## src/rtl/aq32_bus_pkg.sv

```systemverilog
// rtl/aq32_bus_pkg.sv - shared bus types for the aq32 boot ROM path
package aq32_bus_pkg;

  typedef enum logic {
    REQ_IBUS = 1'b0,
    REQ_DBUS = 1'b1
  } req_id_e;

  typedef struct packed {
    logic    valid;
    req_id_e id;
    logic    err;
  } rom_tag_t;

  localparam int ROM_DEPTH_LOG2 = 9;

endpackage

```

## src/rtl/bootrom_arbiter_if.sv

```systemverilog
// rtl/bootrom_arbiter_if.sv - one requester's read bus into the boot ROM arbiter
interface bootrom_arbiter_if;
  logic [31:0] addr;
  logic        req;
  logic        ack;
  logic        rdvalid;
  logic [31:0] rddata;
  logic        err;

  modport master (output addr, req, input ack, rdvalid, rddata, err);
  modport slave  (input addr, req, output ack, rdvalid, rddata, err);
endinterface

```

## src/rtl/bootrom_addr_check.sv

```systemverilog
// rtl/bootrom_addr_check.sv - byte address to ROM word address and range flag
module bootrom_addr_check #(
  parameter int          ADDR_W    = 9,
  parameter logic [31:0] BASE_ADDR = 32'h0000_0000
) (
  input  logic [31:0]       addr_i,
  output logic [ADDR_W-1:0] word_o,
  output logic              in_range_o
);
  logic        borrow;
  logic [29:0] offset_w;

  // Subtract at word granularity; the borrow keeps it exact for an unaligned base.
  assign borrow     = (addr_i[1:0] < BASE_ADDR[1:0]);
  assign offset_w   = addr_i[31:2] - BASE_ADDR[31:2] - {29'd0, borrow};
  assign word_o     = offset_w[ADDR_W-1:0];
  assign in_range_o = (offset_w[29:ADDR_W] == '0);
endmodule

```

## src/rtl/bootrom_arbiter.sv

```systemverilog
// rtl/bootrom_arbiter.sv - shares the boot ROM between ibus and dbus
// BOOTROM_ARB_RR_EN selects round-robin arbitration instead of fixed ibus priority.
module bootrom_arbiter
  import aq32_bus_pkg::*;
#(
  parameter int          ADDR_W    = ROM_DEPTH_LOG2,
  parameter logic [31:0] BASE_ADDR = 32'h0000_0000
) (
  input  logic               clk,
  input  logic               rst_n,
  bootrom_arbiter_if.slave   ibus,
  bootrom_arbiter_if.slave   dbus,
  output logic [ADDR_W-1:0]  rom_addr,
  input  logic [31:0]        rom_rddata
);
  logic [ADDR_W-1:0] i_word, d_word;
  logic              i_in_range, d_in_range;
  logic              grant_i, grant_d;
  logic [ADDR_W-1:0] rom_addr_q, rom_addr_d;
  rom_tag_t          tag_q, tag_d;
  logic [31:0]       i_data_q, i_data_d, d_data_q, d_data_d;
  logic              i_pulse, d_pulse;
  logic [31:0]       ret_data;

  bootrom_addr_check #(.ADDR_W(ADDR_W), .BASE_ADDR(BASE_ADDR)) u_ichk (
    .addr_i(ibus.addr), .word_o(i_word), .in_range_o(i_in_range)
  );
  bootrom_addr_check #(.ADDR_W(ADDR_W), .BASE_ADDR(BASE_ADDR)) u_dchk (
    .addr_i(dbus.addr), .word_o(d_word), .in_range_o(d_in_range)
  );

`ifdef BOOTROM_ARB_RR_EN
  req_id_e ptr_q, ptr_d;

  always_comb begin
    grant_i = rst_n & ibus.req & (~dbus.req | (ptr_q == REQ_IBUS));
    grant_d = rst_n & dbus.req & (~ibus.req | (ptr_q == REQ_DBUS));
    ptr_d   = ptr_q;
    if (rst_n && ibus.req && dbus.req)
      ptr_d = (ptr_q == REQ_IBUS) ? REQ_DBUS : REQ_IBUS;
  end

  always_ff @(posedge clk) begin
    if (!rst_n) ptr_q <= REQ_IBUS;
    else        ptr_q <= ptr_d;
  end
`else
  always_comb begin
    grant_i = rst_n & ibus.req;
    grant_d = rst_n & dbus.req & ~ibus.req;
  end
`endif

  always_comb begin
    tag_d       = '0;
    tag_d.valid = grant_i | grant_d;
    tag_d.id    = grant_d ? REQ_DBUS : REQ_IBUS;
    tag_d.err   = grant_d ? ~d_in_range : (grant_i & ~i_in_range);
    rom_addr_d  = grant_d ? d_word : (grant_i ? i_word : rom_addr_q);
  end

  // Return side works off the tag captured at accept; reset masks it immediately.
  always_comb begin
    i_pulse  = rst_n & tag_q.valid & (tag_q.id == REQ_IBUS);
    d_pulse  = rst_n & tag_q.valid & (tag_q.id == REQ_DBUS);
    ret_data = tag_q.err ? 32'd0 : rom_rddata;
    i_data_d = i_pulse ? ret_data : i_data_q;
    d_data_d = d_pulse ? ret_data : d_data_q;
  end

  always_ff @(posedge clk) begin
    if (!rst_n) begin
      tag_q      <= '0;
      rom_addr_q <= '0;
      i_data_q   <= '0;
      d_data_q   <= '0;
    end else begin
      tag_q      <= tag_d;
      rom_addr_q <= rom_addr_d;
      i_data_q   <= i_data_d;
      d_data_q   <= d_data_d;
    end
  end

  assign rom_addr     = rom_addr_d;
  assign ibus.ack     = grant_i;
  assign dbus.ack     = grant_d;
  assign ibus.rdvalid = i_pulse;
  assign dbus.rdvalid = d_pulse;
  assign ibus.err     = i_pulse & tag_q.err;
  assign dbus.err     = d_pulse & tag_q.err;
  assign ibus.rddata  = i_data_d;
  assign dbus.rddata  = d_data_d;
endmodule

```

## src/flat_wrapper.sv

```systemverilog
// flat-port wrapper written by rule: the top's interface ports become plain ports
module bootrom_arbiter_flat import aq32_bus_pkg::*;
#(
  parameter int          ADDR_W    = ROM_DEPTH_LOG2,
  parameter logic [31:0] BASE_ADDR = 32'h0000_0000
)
  (clk, rst_n, rom_addr, rom_rddata, ibus_addr, ibus_req, ibus_ack, ibus_rdvalid, ibus_rddata, ibus_err, dbus_addr, dbus_req, dbus_ack, dbus_rdvalid, dbus_rddata, dbus_err);
  bootrom_arbiter_if ibus_i ();
  bootrom_arbiter_if dbus_i ();
  input  logic clk;
  input  logic rst_n;
  output logic [ADDR_W-1:0] rom_addr;
  input  logic [31:0] rom_rddata;
  input wire logic [$bits(ibus_i.addr)-1:0] ibus_addr;
  input wire logic [$bits(ibus_i.req)-1:0] ibus_req;
  output wire logic [$bits(ibus_i.ack)-1:0] ibus_ack;
  output wire logic [$bits(ibus_i.rdvalid)-1:0] ibus_rdvalid;
  output wire logic [$bits(ibus_i.rddata)-1:0] ibus_rddata;
  output wire logic [$bits(ibus_i.err)-1:0] ibus_err;
  input wire logic [$bits(dbus_i.addr)-1:0] dbus_addr;
  input wire logic [$bits(dbus_i.req)-1:0] dbus_req;
  output wire logic [$bits(dbus_i.ack)-1:0] dbus_ack;
  output wire logic [$bits(dbus_i.rdvalid)-1:0] dbus_rdvalid;
  output wire logic [$bits(dbus_i.rddata)-1:0] dbus_rddata;
  output wire logic [$bits(dbus_i.err)-1:0] dbus_err;
  assign ibus_i.addr = ibus_addr;
  assign ibus_i.req = ibus_req;
  assign ibus_ack = ibus_i.ack;
  assign ibus_rdvalid = ibus_i.rdvalid;
  assign ibus_rddata = ibus_i.rddata;
  assign ibus_err = ibus_i.err;
  assign dbus_i.addr = dbus_addr;
  assign dbus_i.req = dbus_req;
  assign dbus_ack = dbus_i.ack;
  assign dbus_rdvalid = dbus_i.rdvalid;
  assign dbus_rddata = dbus_i.rddata;
  assign dbus_err = dbus_i.err;
  bootrom_arbiter #(.ADDR_W(ADDR_W), .BASE_ADDR(BASE_ADDR)) u_core (.clk(clk), .rst_n(rst_n), .ibus(ibus_i), .dbus(dbus_i), .rom_addr(rom_addr), .rom_rddata(rom_rddata));
endmodule
```

## config.mk

```make
export PLATFORM = asap7
export DESIGN_NAME = bootrom_arbiter_flat
export DESIGN_NICKNAME = d
export VERILOG_FILES = /design/src/rtl/aq32_bus_pkg.sv /design/src/rtl/bootrom_arbiter_if.sv /design/src/rtl/bootrom_addr_check.sv /design/src/rtl/bootrom_arbiter.sv /design/src/flat_wrapper.sv
export SDC_FILE = /design/constraint.sdc
export NUM_CORES = 1
export LEC_CHECK = 0
export BUFFER_PORTS_ARGS = -buffer_cell BUFx4_ASAP7_75t_R
export CAP_MARGIN = 20
export CORE_ASPECT_RATIO = 0.6
export CORE_MARGIN = 1
export CORE_UTILIZATION = 46
export CORNER = WC
export DETAILED_ROUTE_END_ITERATION = 10
export GPL_TIMING_DRIVEN = 0
export PLACE_DENSITY = 0.79
export SYNTH_ARGS = -nofsm -noshare
export SYNTH_HDL_FRONTEND = slang
export SYNTH_SLANG_ARGS = --single-unit
```

## constraint.sdc

```tcl
# times in ps, capacitances in fF
create_clock -name clk -period 290 [get_ports clk]
set_input_delay 29 -clock clk [delete_from_list [all_inputs] [get_ports clk]]
set_output_delay 29 -clock clk [all_outputs]
set_load 0.5 [all_outputs]
```

==> results.md, run 1 <==
- Synthesized area per cell: 0.1254 sq um
- Vias in the first global route: 4690
- Final setup violation count: 114
- Via Count: 4628
- M4 Wirelength: 196 um
- Initial drt markers: 49
- Clock root buffer: BUFx4
- Compound-Gate Fraction of Synth Area: 17.11%
- Post-synthesis simple-gate area fraction: 39.69%
- Final Cycle Share: 153.7%
- RePlAce Congestion: 0.5732
- GRT Resource Usage Total: 9.784%
- Run status: finished with violations
- Yosys cell types: 19
- DP Wirelength: 1.120 mm
- Post-synthesis cell area: just under 60 sq um
- Later-pin clock latency in the skew report: 91 ps
- HP Start: rst_n
- Clock Sinks: 76
- Startpoint types: register
- P per Cell Area: 6324 nW/um^2
- Die W: roughly 17 um
- Row count: 32
- Layout net count: around 770
- Die area: 178.3 sq um
- M3 WL: 546 um
- Max_cap viols: 0
- Initial Utilization: 46.77%
- Crit Reg-Reg Startpoint: u_core.tag_q[2]
- Port Buffer Count: 173
- Failing checks: negative setup slack
- First-pass GRT wire length: 2.224 mm
- Worst Path Required: 261 ps
- Sequential fraction of the synthesis area: 37.75%
- CP startpoint: u_core.tag_q[2]
- Utilization after layout: 67.44%
- Post-synth net total: ~570
- Critical path arrival: between 400 and 500 ps
- Worst reg2reg setup slack: -22 ps
- Fin Clk Skew: roughly 5.5 ps
- P_leak: 1564 nW
- Area delta synth->final: 44.19%
- Largest net degree at the start of global routing: 13
- Ys Warns: 1
- Slew @ Worst Pin: roughly 86 ps
- Htree depth: 3
- DRC Markers: 0
- TritonCTS buffer count: 9
- Post-DRT Antenna Nets: 0
- Worst-path fanout max: 8
- Fin. Hold Viols: 0
- XOR/XNOR Fraction of Synth Area: 0%
- CP endpoint kind: output pin
- Drt first pass iters: 2
- Core area: 125.5 sq um
- Via-to-Cell Ratio: 6.297
- Type of the worst min-delay path: in -> reg
- WL per Instance: between 1.5 and 2 um
- Die H: 10.75 um
- Antenna cells: 0
- TritonCTS clock tree: done
- Post-Syn Instances: 468
- Share of post-route cells with drive strength above 1: 74.96%
- Flops & latches, synth: between 70 and 80
- Achievable Freq: 2.244 GHz
- Clock transition at path regs: 34 ps
- Fin crit period: 445.6 ps
- Max rail drop VDD: 0.002292 V
- Fin Setup TNS: -10499 ps
- RSZ-0062 raised after global routing: yes
- Grt total ovfl: 0
- M2 wire length: 607 um
- Crit Path Class: reg -> out
- IO Pins: roughly 180
- Slew Limit Headroom: 73.06%
- Final WL: 1.412 mm
- Setup slack after layout: -155.6 ps
- Fillers: 646
- Max clock buf depth: 2
- Largest family of logic cells by synthesized area: simple AND/OR/NAND/NOR gates
- Slew Viols, Final: 0
- Post-synthesis adder-cell area fraction: 0%
[worst max-delay path: stages (launching register included)]
cell	delay, ps
DFFHQNx1	78
INVx1	21
AND3x2	57
BUFx12f	39
BUFx6f	32
NOR2x1	19
OR2x2	38
BUFx4	41
[logic make-up after synthesis]
group                  after synthesis
buffers and inverters               45
AO/OA/AOI/OAI                       84
AND/OR/NAND/NOR                    263
flip-flops                          76
[through the flow]
step / hold WS [ps] / power, W / instances / worst slack [ps] / instance area, sq um
2_1_floorplan: 57.06 / 0.0003232 / 468 / -2.115 / 59.63
3_3_place_gp: 89.01 / 0.0003758 / 705 / -58.12 / 79.15
3_5_place_dp: 91.74 / 0.0003763 / 705 / -57.96 / 79.15
4_1_cts: 6.574 / 0.0005310 / 726 / -157.3 / 82.58
5_1_grt: 6.127 / 0.0005503 / 735 / -173.6 / 84.64
6_report: 7.832 / 0.0005352 / 735 / -155.6 / 84.64
[where the power goes]
part	switching, W	internal [W]
registers	0.00000279	0.000252
clock network	0.0000824	0.0000745
logic	0.0000415	0.0000803
total	0.000127	0.000407
[worst paths after layout]
path | end | cells after the start
min reg2reg | u_core.d_data_q[22] | 2
max reg2reg | u_core.i_data_q[8] | 7
min | u_core.rom_addr_q[8] | 3
max | ibus_rddata[12] | 7
[cell usage after synthesis]
| library cell | number | share of area [%] |
|---|---|---|
| AND2x2 | 117 | 17 |
| DFFHQNx1 | 76 | 38 |
| NOR2x1 | 64 | 9.5 |
| OA21x2 | 64 | 11 |
| OR2x2 | 64 | 9.5 |
| BUFx2 | 19 | 2.4 |
| INVx1 | 14 | 1.0 |
| AO22x1 | 9 | 2.0 |
| AO31x2 | 9 | 3.6 |
| BUFx3 | 8 | 1.2 |
| OR4x1 | 8 | 1.4 |
| OR3x1 | 4 | 0.60 |
| AND3x1 | 3 | 0.45 |
| BUFx4f | 3 | 0.60 |
| OR5x1 | 2 | 0.40 |
| AND3x4 | 1 | 0.35 |
| AO32x1 | 1 | 0.20 |
| BUFx6f | 1 | 0.25 |
| OAI21x1 | 1 | 0.20 |
[layout make-up]
cell class / instances / area (sq um) / area share [%]
multi-input cells: 347 / 34.53 / 40.79
flip-flops and latches: 76 / 22.16 / 26.18
repair buffers: 188 / 19.67 / 23.24
plain buffers: 31 / 4.141 / 4.892
well taps: 64 / 1.866 / 2.205
clock buffers: 12 / 1.443 / 1.705
inverters: 14 / 0.6124 / 0.7235
clock inverters: 3 / 0.2187 / 0.2584
[sequential cells by signal, indices dropped and copies added, names as in the netlist]
name,cells
u_core.rom_addr_q,9
u_core.i_data_q,32
u_core.d_data_q,32
u_core.tag_q,3
[repair_timing]
action / CTS / global route
endpoints found under the hold margin: 1 / 0
gates resized for setup: 28 / 42
setup buffers: 5 / 7
gates cloned: 0 / 2
endpoints found under the setup margin: 135 / 141
pin swaps: 1 / 14
hold buffers: 1 / 0
[layer usage]
| metal | track usage, % | part of all wire [%] | up-vias |
|---|---|---|---|
| M4 | 6.882 | 14 | 73 |
| M2 | 22.24 | 43 | 2378 |
| M3 | 16.29 | 39 | 284 |
| M1 | - | - | 1893 |
| M5 | 2.855 | 4.4 | 0 |
| M7 | 0 | 0 | - |
| M6 | 0 | 0 | 0 |
[placed cells by master (no fill, tap or decap)]
cell type and instances:
BUFx4 168, AND2x2 104, DFFHQNx1 76, OR2x2 64
OA21x2 64, NOR2x1 59, BUFx2 24, BUFx6f 17
INVx1 14, AND2x4 13, AO31x2 9, BUFx12f 9
OR4x1 8, AO22x2 7, BUFx3 6, BUFx4f 5
NOR2x2 5, OR3x1 4, INVx3 3, AO22x1 2
AND3x2 2, OR5x1 2, BUFx10 2, OAI21x1 1
AND3x4 1, AO32x1 1, AND3x1 1
Note: power is estimated with default switching activity, not from simulation.
==> run 2: changes to the inputs <==
Settings changed: BUFFER_PORTS_ARGS -buffer_cell BUFx4_ASAP7_75t_R to -buffer_cell BUFx2_ASAP7_75t_R.
==> results.md, run 2 (synthesis gave the netlist of run 1 again) <==
- IO Pins: 179
- Worst Path Required: ~260 ps
- Final non-filler cell total: 734
- Via Count: around 4700
- Area delta synth->final: 34.10%
- TritonCTS buffer count: 9
- Crit Reg-Reg Startpoint: u_core.tag_q[1]
- Grt total ovfl: 0
- Setup slack after layout: -145.6 ps
- Share of post-route cells with drive strength above 1: between 70% and 80%
- Worst reg2reg setup slack: -18 ps
- Max_cap viols: 0
- Die W: ~17 um
- Slew Limit Headroom: between 70 and 80%
- RePlAce Congestion: 0.5793
- Startpoint types: register
- Fin Clk Skew: 5.804 ps
- Crit Path Class: reg -> out
- Multi-input logic area: 33.48 sq um
- Later-pin clock latency in the skew report: roughly 91 ps
- First-pass GRT wire length: 2.209 mm
- Die area: 178.3 sq um
- Worst setup path end: dbus_rddata[28]
- Core area: 125.5 sq um
- Antenna cells: 0
- Initial drt markers: 67
- Final Cycle Share: 150.2%
- Storage element area: 22.16 sq um
- RSZ-0062 raised after global routing: yes
- P per Cell Area: 6832 nW/um^2
- Most common cell after layout, fill and taps aside: BUFx2
- Drt first pass iters: 3
- P_leak: about 1300 nW
- Fin Setup TNS: -10081 ps
- GRT Resource Usage Total: under 10%
- Fillers: approximately 700
- CP endpoint kind: output pin
- Final setup violation count: between 100 and 150
- Reg2reg path depth: 6
- Clock transition at path regs: 36 ps
- Row count: 32
- Post-DRT Antenna Nets: 0
- DRC Markers: 0
- Run status: finished with violations
- Total power: 0.0005378 W
- Worst r2r dst: u_core.d_data_q[18]
- Most frequent cells in the layout: 186 x BUFx2, 117 x AND2x2, 76 x DFFHQNx1
- Failing checks: negative setup slack
- Largest net degree at the start of global routing: 14
- Final WL: 1.404 mm
- Initial Utilization: 46.77%
- Placement Setup Slack: -50.06 ps
- CP startpoint: u_core.tag_q[1]
- Achievable Freq: approximately 2.3 GHz
- Critical path arrival: 407 ps
- Vias in the first global route: 4652
- Clock Sinks: 76
- Slew @ Worst Pin: 85.92 ps
- Layout net count: 765
- Largest registers: u_core.d_data_q (32), u_core.i_data_q (32), u_core.rom_addr_q (9)
- Type of the worst min-delay path: in -> reg
- HP Start: rst_n
- Worst-path fanout max: 10
- Die H: around 11 um
- Max rail drop VDD: approximately 0.0028 V
- Via-to-Cell Ratio: between 6 and 7
- TritonCTS clock tree: done
- Fin crit period: 435.6 ps
- Utilization after layout: 62.72%
- Clock root buffer: BUFx4
- Fin. Hold Viols: 0
- WL per Instance: 1.913 um
- DP Wirelength: 1.104 mm
- Slew Viols, Final: 0
- Placed cells: 705
- Htree depth: 3
- Port Buffer Count: 173
- Max clock buf depth: 2
## run 2: changes by cell type in the layout (fill, tap and decap cells not counted), moves of 2 or more
cell and change:
BUFx3 +8, AND2x2 +13, BUFx6f -14, BUFx2 +162, NOR2x1 +5, BUFx4f -2, NOR2x2 -5, BUFx4 -159
AND2x4 -13, BUFx12f +3
## run 2: layout make-up
type | count | area share [%]
multi-input cells | 347 | 42.53
flip-flops and latches | 76 | 28.15
repair buffers | 186 | 18.19
plain buffers | 31 | 5.445
well taps | 64 | 2.371
clock buffers | 12 | 2.130
inverters | 14 | 0.7779
clock inverters | 4 | 0.4075
## run 2: report_power, final
group | internal (W) | switching (W)
Sequential | 0.000252 | 0.00000263
Clock | 0.0000920 | 0.0000878
Combinational | 0.0000625 | 0.0000396
Total | 0.000407 | 0.000130
## run 2: how the worst min path moves through the flow
stage,to,depth (start not counted)
floorplan,u_core.tag_q[2],2
global placement,u_core.tag_q[2],3
detailed placement,u_core.tag_q[2],3
CTS,u_core.tag_q[2],3
global route,u_core.rom_addr_q[8],3
finish,u_core.rom_addr_q[8],3
## run 2: per-stage QoR
step / hold WS (ps) / cell area, sq um
after floorplan: 57.06 / 59.63
after global placement: 89.25 / 74.11
after detailed placement: 90.12 / 74.11
after CTS: 5.278 / 78.18
after global routing: 2.547 / 78.72
final: 8.366 / 78.72
## run 2: metal layers
metal | track usage, % | wire length [um]
M2 | 22.44 | 584
M3 | 16.81 | 552
M4 | 5.797 | 205
M5 | 2.999 | 62
M6 | 0 | 0
M7 | 0 | 0
## run 2: repair_timing
action,in CTS,in global routing
pin swaps,0,6
endpoints found under the setup margin,133,133
cloned,4,0
resized for setup,25,10
setup buffers,3,5
endpoints found under the hold margin,1,0
hold buffers,1,0
## run 2: critical path: stages, from the launching register on
cell	delay, ps
DFFHQNx1	85
INVx1	19
AND3x2	54
BUFx12f	38
BUFx12f	32
NOR2x1	18
OR2x2	38
BUFx2	29
==> run 3: changes to the inputs <==
Settings changed: TNS_END_PERCENT from default to 30.
==> results.md, run 3 (synthesis gave the netlist of run 1 again) <==
- IO Pins: 179
- Int Pwr: 0.0003951 W
- Final WL: approximately 1.4 mm
- First-pass GRT wire length: 2.182 mm
- TritonCTS clock tree: done
- Slowest CP cell: DFFHQNx1
- Via-to-Cell Ratio: 6.310
- Run status: finished with violations
- Setup slack after layout: -146.5 ps
- Fin Clk Skew: 6.699 ps
- RePlAce Congestion: 0.5838
- Via Count: 4594
- Htree depth: 3
- Final setup violation count: 125
- Area delta synth->final: 31.89%
- Gate power share: 19.2%
- Clock root buffer: BUFx4
- Worst Path Required: 261 ps
- Clock transition at path regs: around 37 ps
- Most frequent cells in the layout: 183 x BUFx2, 113 x AND2x2, 76 x DFFHQNx1, 64 x OR2x2, 64 x OA21x2
- Clock Sinks: 76
- Type of the worst min-delay path: in -> reg
- M2 wire length: 567 um
- Worst reg2reg setup slack: -23 ps
- Post-DRT Antenna Nets: 0
- Most common cell after layout, fill and taps aside: BUFx2
- RSZ-0062 raised after global routing: yes
- Initial Utilization: 46.77%
- TritonCTS buffer count: 9
- Achievable Freq: between 2 and 2.5 GHz
- Vias in the first global route: 4627
- Drt first pass iters: 4
- Row count: 32
- M4 Wirelength: 204 um
- Slew @ Worst Pin: 109.0 ps
- Die H: about 11 um
- DP Wirelength: between 1 and 1.5 mm
- Net Sw Frac: 23.93%
- Core area: 125.5 sq um
- Largest registers: u_core.d_data_q (32), u_core.i_data_q (32), u_core.rom_addr_q (9)
- Clock share of power: 31.9%
- Startpoint types: register
- Largest net degree at the start of global routing: 13
- DRC Markers: 0
- Max rail drop VDD: 0.002420 V
- Fin. Hold Viols: 0
- Fin crit period: 436.5 ps
- Layout net count: 759
- Max_cap viols: 0
- Crit Path Class: reg -> out
- M3 WL: approximately 550 um
- Cells along the critical path: INVx1, AND3x2, BUFx6f, BUFx12f, NOR2x1, OR2x2, BUFx2
- Final Cycle Share: 150.5%
- Max clock buf depth: 2
- Net Switching: around 0.00012 W
- GRT Resource Usage Total: 9.593%
- Slew Limit Headroom: 65.92%
- Slowest stage delay, CP: 85 ps
- Port Buffer Count: approximately 170
- Sequential power share: around half
- Utilization after layout: between 60% and 70%
- Slew Viols, Final: 0
- P per Cell Area: 6731 nW/um^2
- CP endpoint kind: output pin
- Critical path arrival: approximately 410 ps
- Later-pin clock latency in the skew report: 92 ps
- Die W: 16.58 um
- Initial drt markers: 70
- Worst-path fanout max: 10
- P_leak: 1293 nW
- Share of post-route cells with drive strength above 1: 74.10%
- Antenna cells: 0
- Hold slack: 7.777 ps
- Grt total ovfl: 0
- Die area: 178.3 sq um
- Failing checks: negative setup slack
- WL per Instance: 1.897 um
[run 3: changes by cell type in the layout (fill, tap and decap cells not counted), moves of 2 or more]
| cell | previous run | this run |
|---|---|---|
| AND2x4 | 0 | 4 |
| BUFx3 | 14 | 16 |
| BUFx2 | 186 | 183 |
| BUFx6f | 3 | 6 |
| BUFx12f | 12 | 6 |
| AND2x2 | 117 | 113 |
[run 3: cell type report]
cell class / instances / area [sq um]
Buffer: 31 / 3.732
Clock buffer: 14 / 1.677
Inverter: 14 / 0.6124
Clock inverter: 2 / 0.1458
Sequential cell: 76 / 22.16
Timing Repair Buffer: 180 / 13.46
Multi-Input combinational cell: 347 / 33.77
Fill cell: 656 / 48.08
Tap cell: 64 / 1.866
[run 3: worst max-delay path: cells and delay by family, from the launching register on]
family	cells	cell delay (ps)
buffers and inverters	4	119
and+or+nand+nor	3	107
DFF	1	85
[run 3: worst paths after layout]
check | startpoint | to | cells after the start
worst max register to register | u_core.tag_q[1] | u_core.d_data_q[23] | 6
worst max-delay path | u_core.tag_q[1] | dbus_rddata[19] | 7
worst min register to register | u_core.d_data_q[3] | u_core.d_data_q[3] | 2
worst min-delay path | rst_n | u_core.rom_addr_q[7] | 3
[run 3: per-layer routing]
layer  up-vias  share of wire (%)  track usage [%]
M7           -                  0                0
M6           0                  0                0
M5           2                4.2            2.735
M4          77                 15            6.144
M3         302                 40            16.59
M2        2335                 41            21.71
M1        1878                  -                -
[run 3: through the flow]
| step | std cells | cell area [sq um] | worst slack [ps] | power, W | TNS [ps] |
|---|---|---|---|---|---|
| 2_1_floorplan | 468 | 59.22 | -4.131 | 0.0003226 | -91.80 |
| 3_3_place_gp | 705 | 73.70 | -50.88 | 0.0003584 | -3462 |
| 3_5_place_dp | 705 | 73.70 | -54.45 | 0.0003592 | -3626 |
| 4_1_cts | 727 | 77.11 | -148.6 | 0.0005230 | -10287 |
| 5_1_grt | 728 | 77.42 | -164.1 | 0.0005359 | -11922 |
| 6_report | 728 | 77.42 | -146.5 | 0.0005211 | -10188 |
[run 3: power groups by stage]
| stage | Clock, W | Sequential (W) | Combinational, W |
|---|---|---|---|
| global route | 0.000176 | 0.000255 | 0.000105 |
| detailed placement | 0 | 0.000265 | 0.0000941 |
| CTS | 0.000169 | 0.000255 | 0.0000993 |
| floorplan | 0 | 0.000265 | 0.0000580 |
| global placement | 0 | 0.000265 | 0.0000934 |
| finish | 0.000166 | 0.000255 | 0.0000999 |
[run 3: repair_timing]
action / 4_1_cts / 5_1_grt
setup buffers: 5 / 1
hold buffers: 1 / 0
gates resized for setup: 24 / 10
endpoints found under the hold margin: 1 / 0
endpoints found under the setup margin: 136 / 141
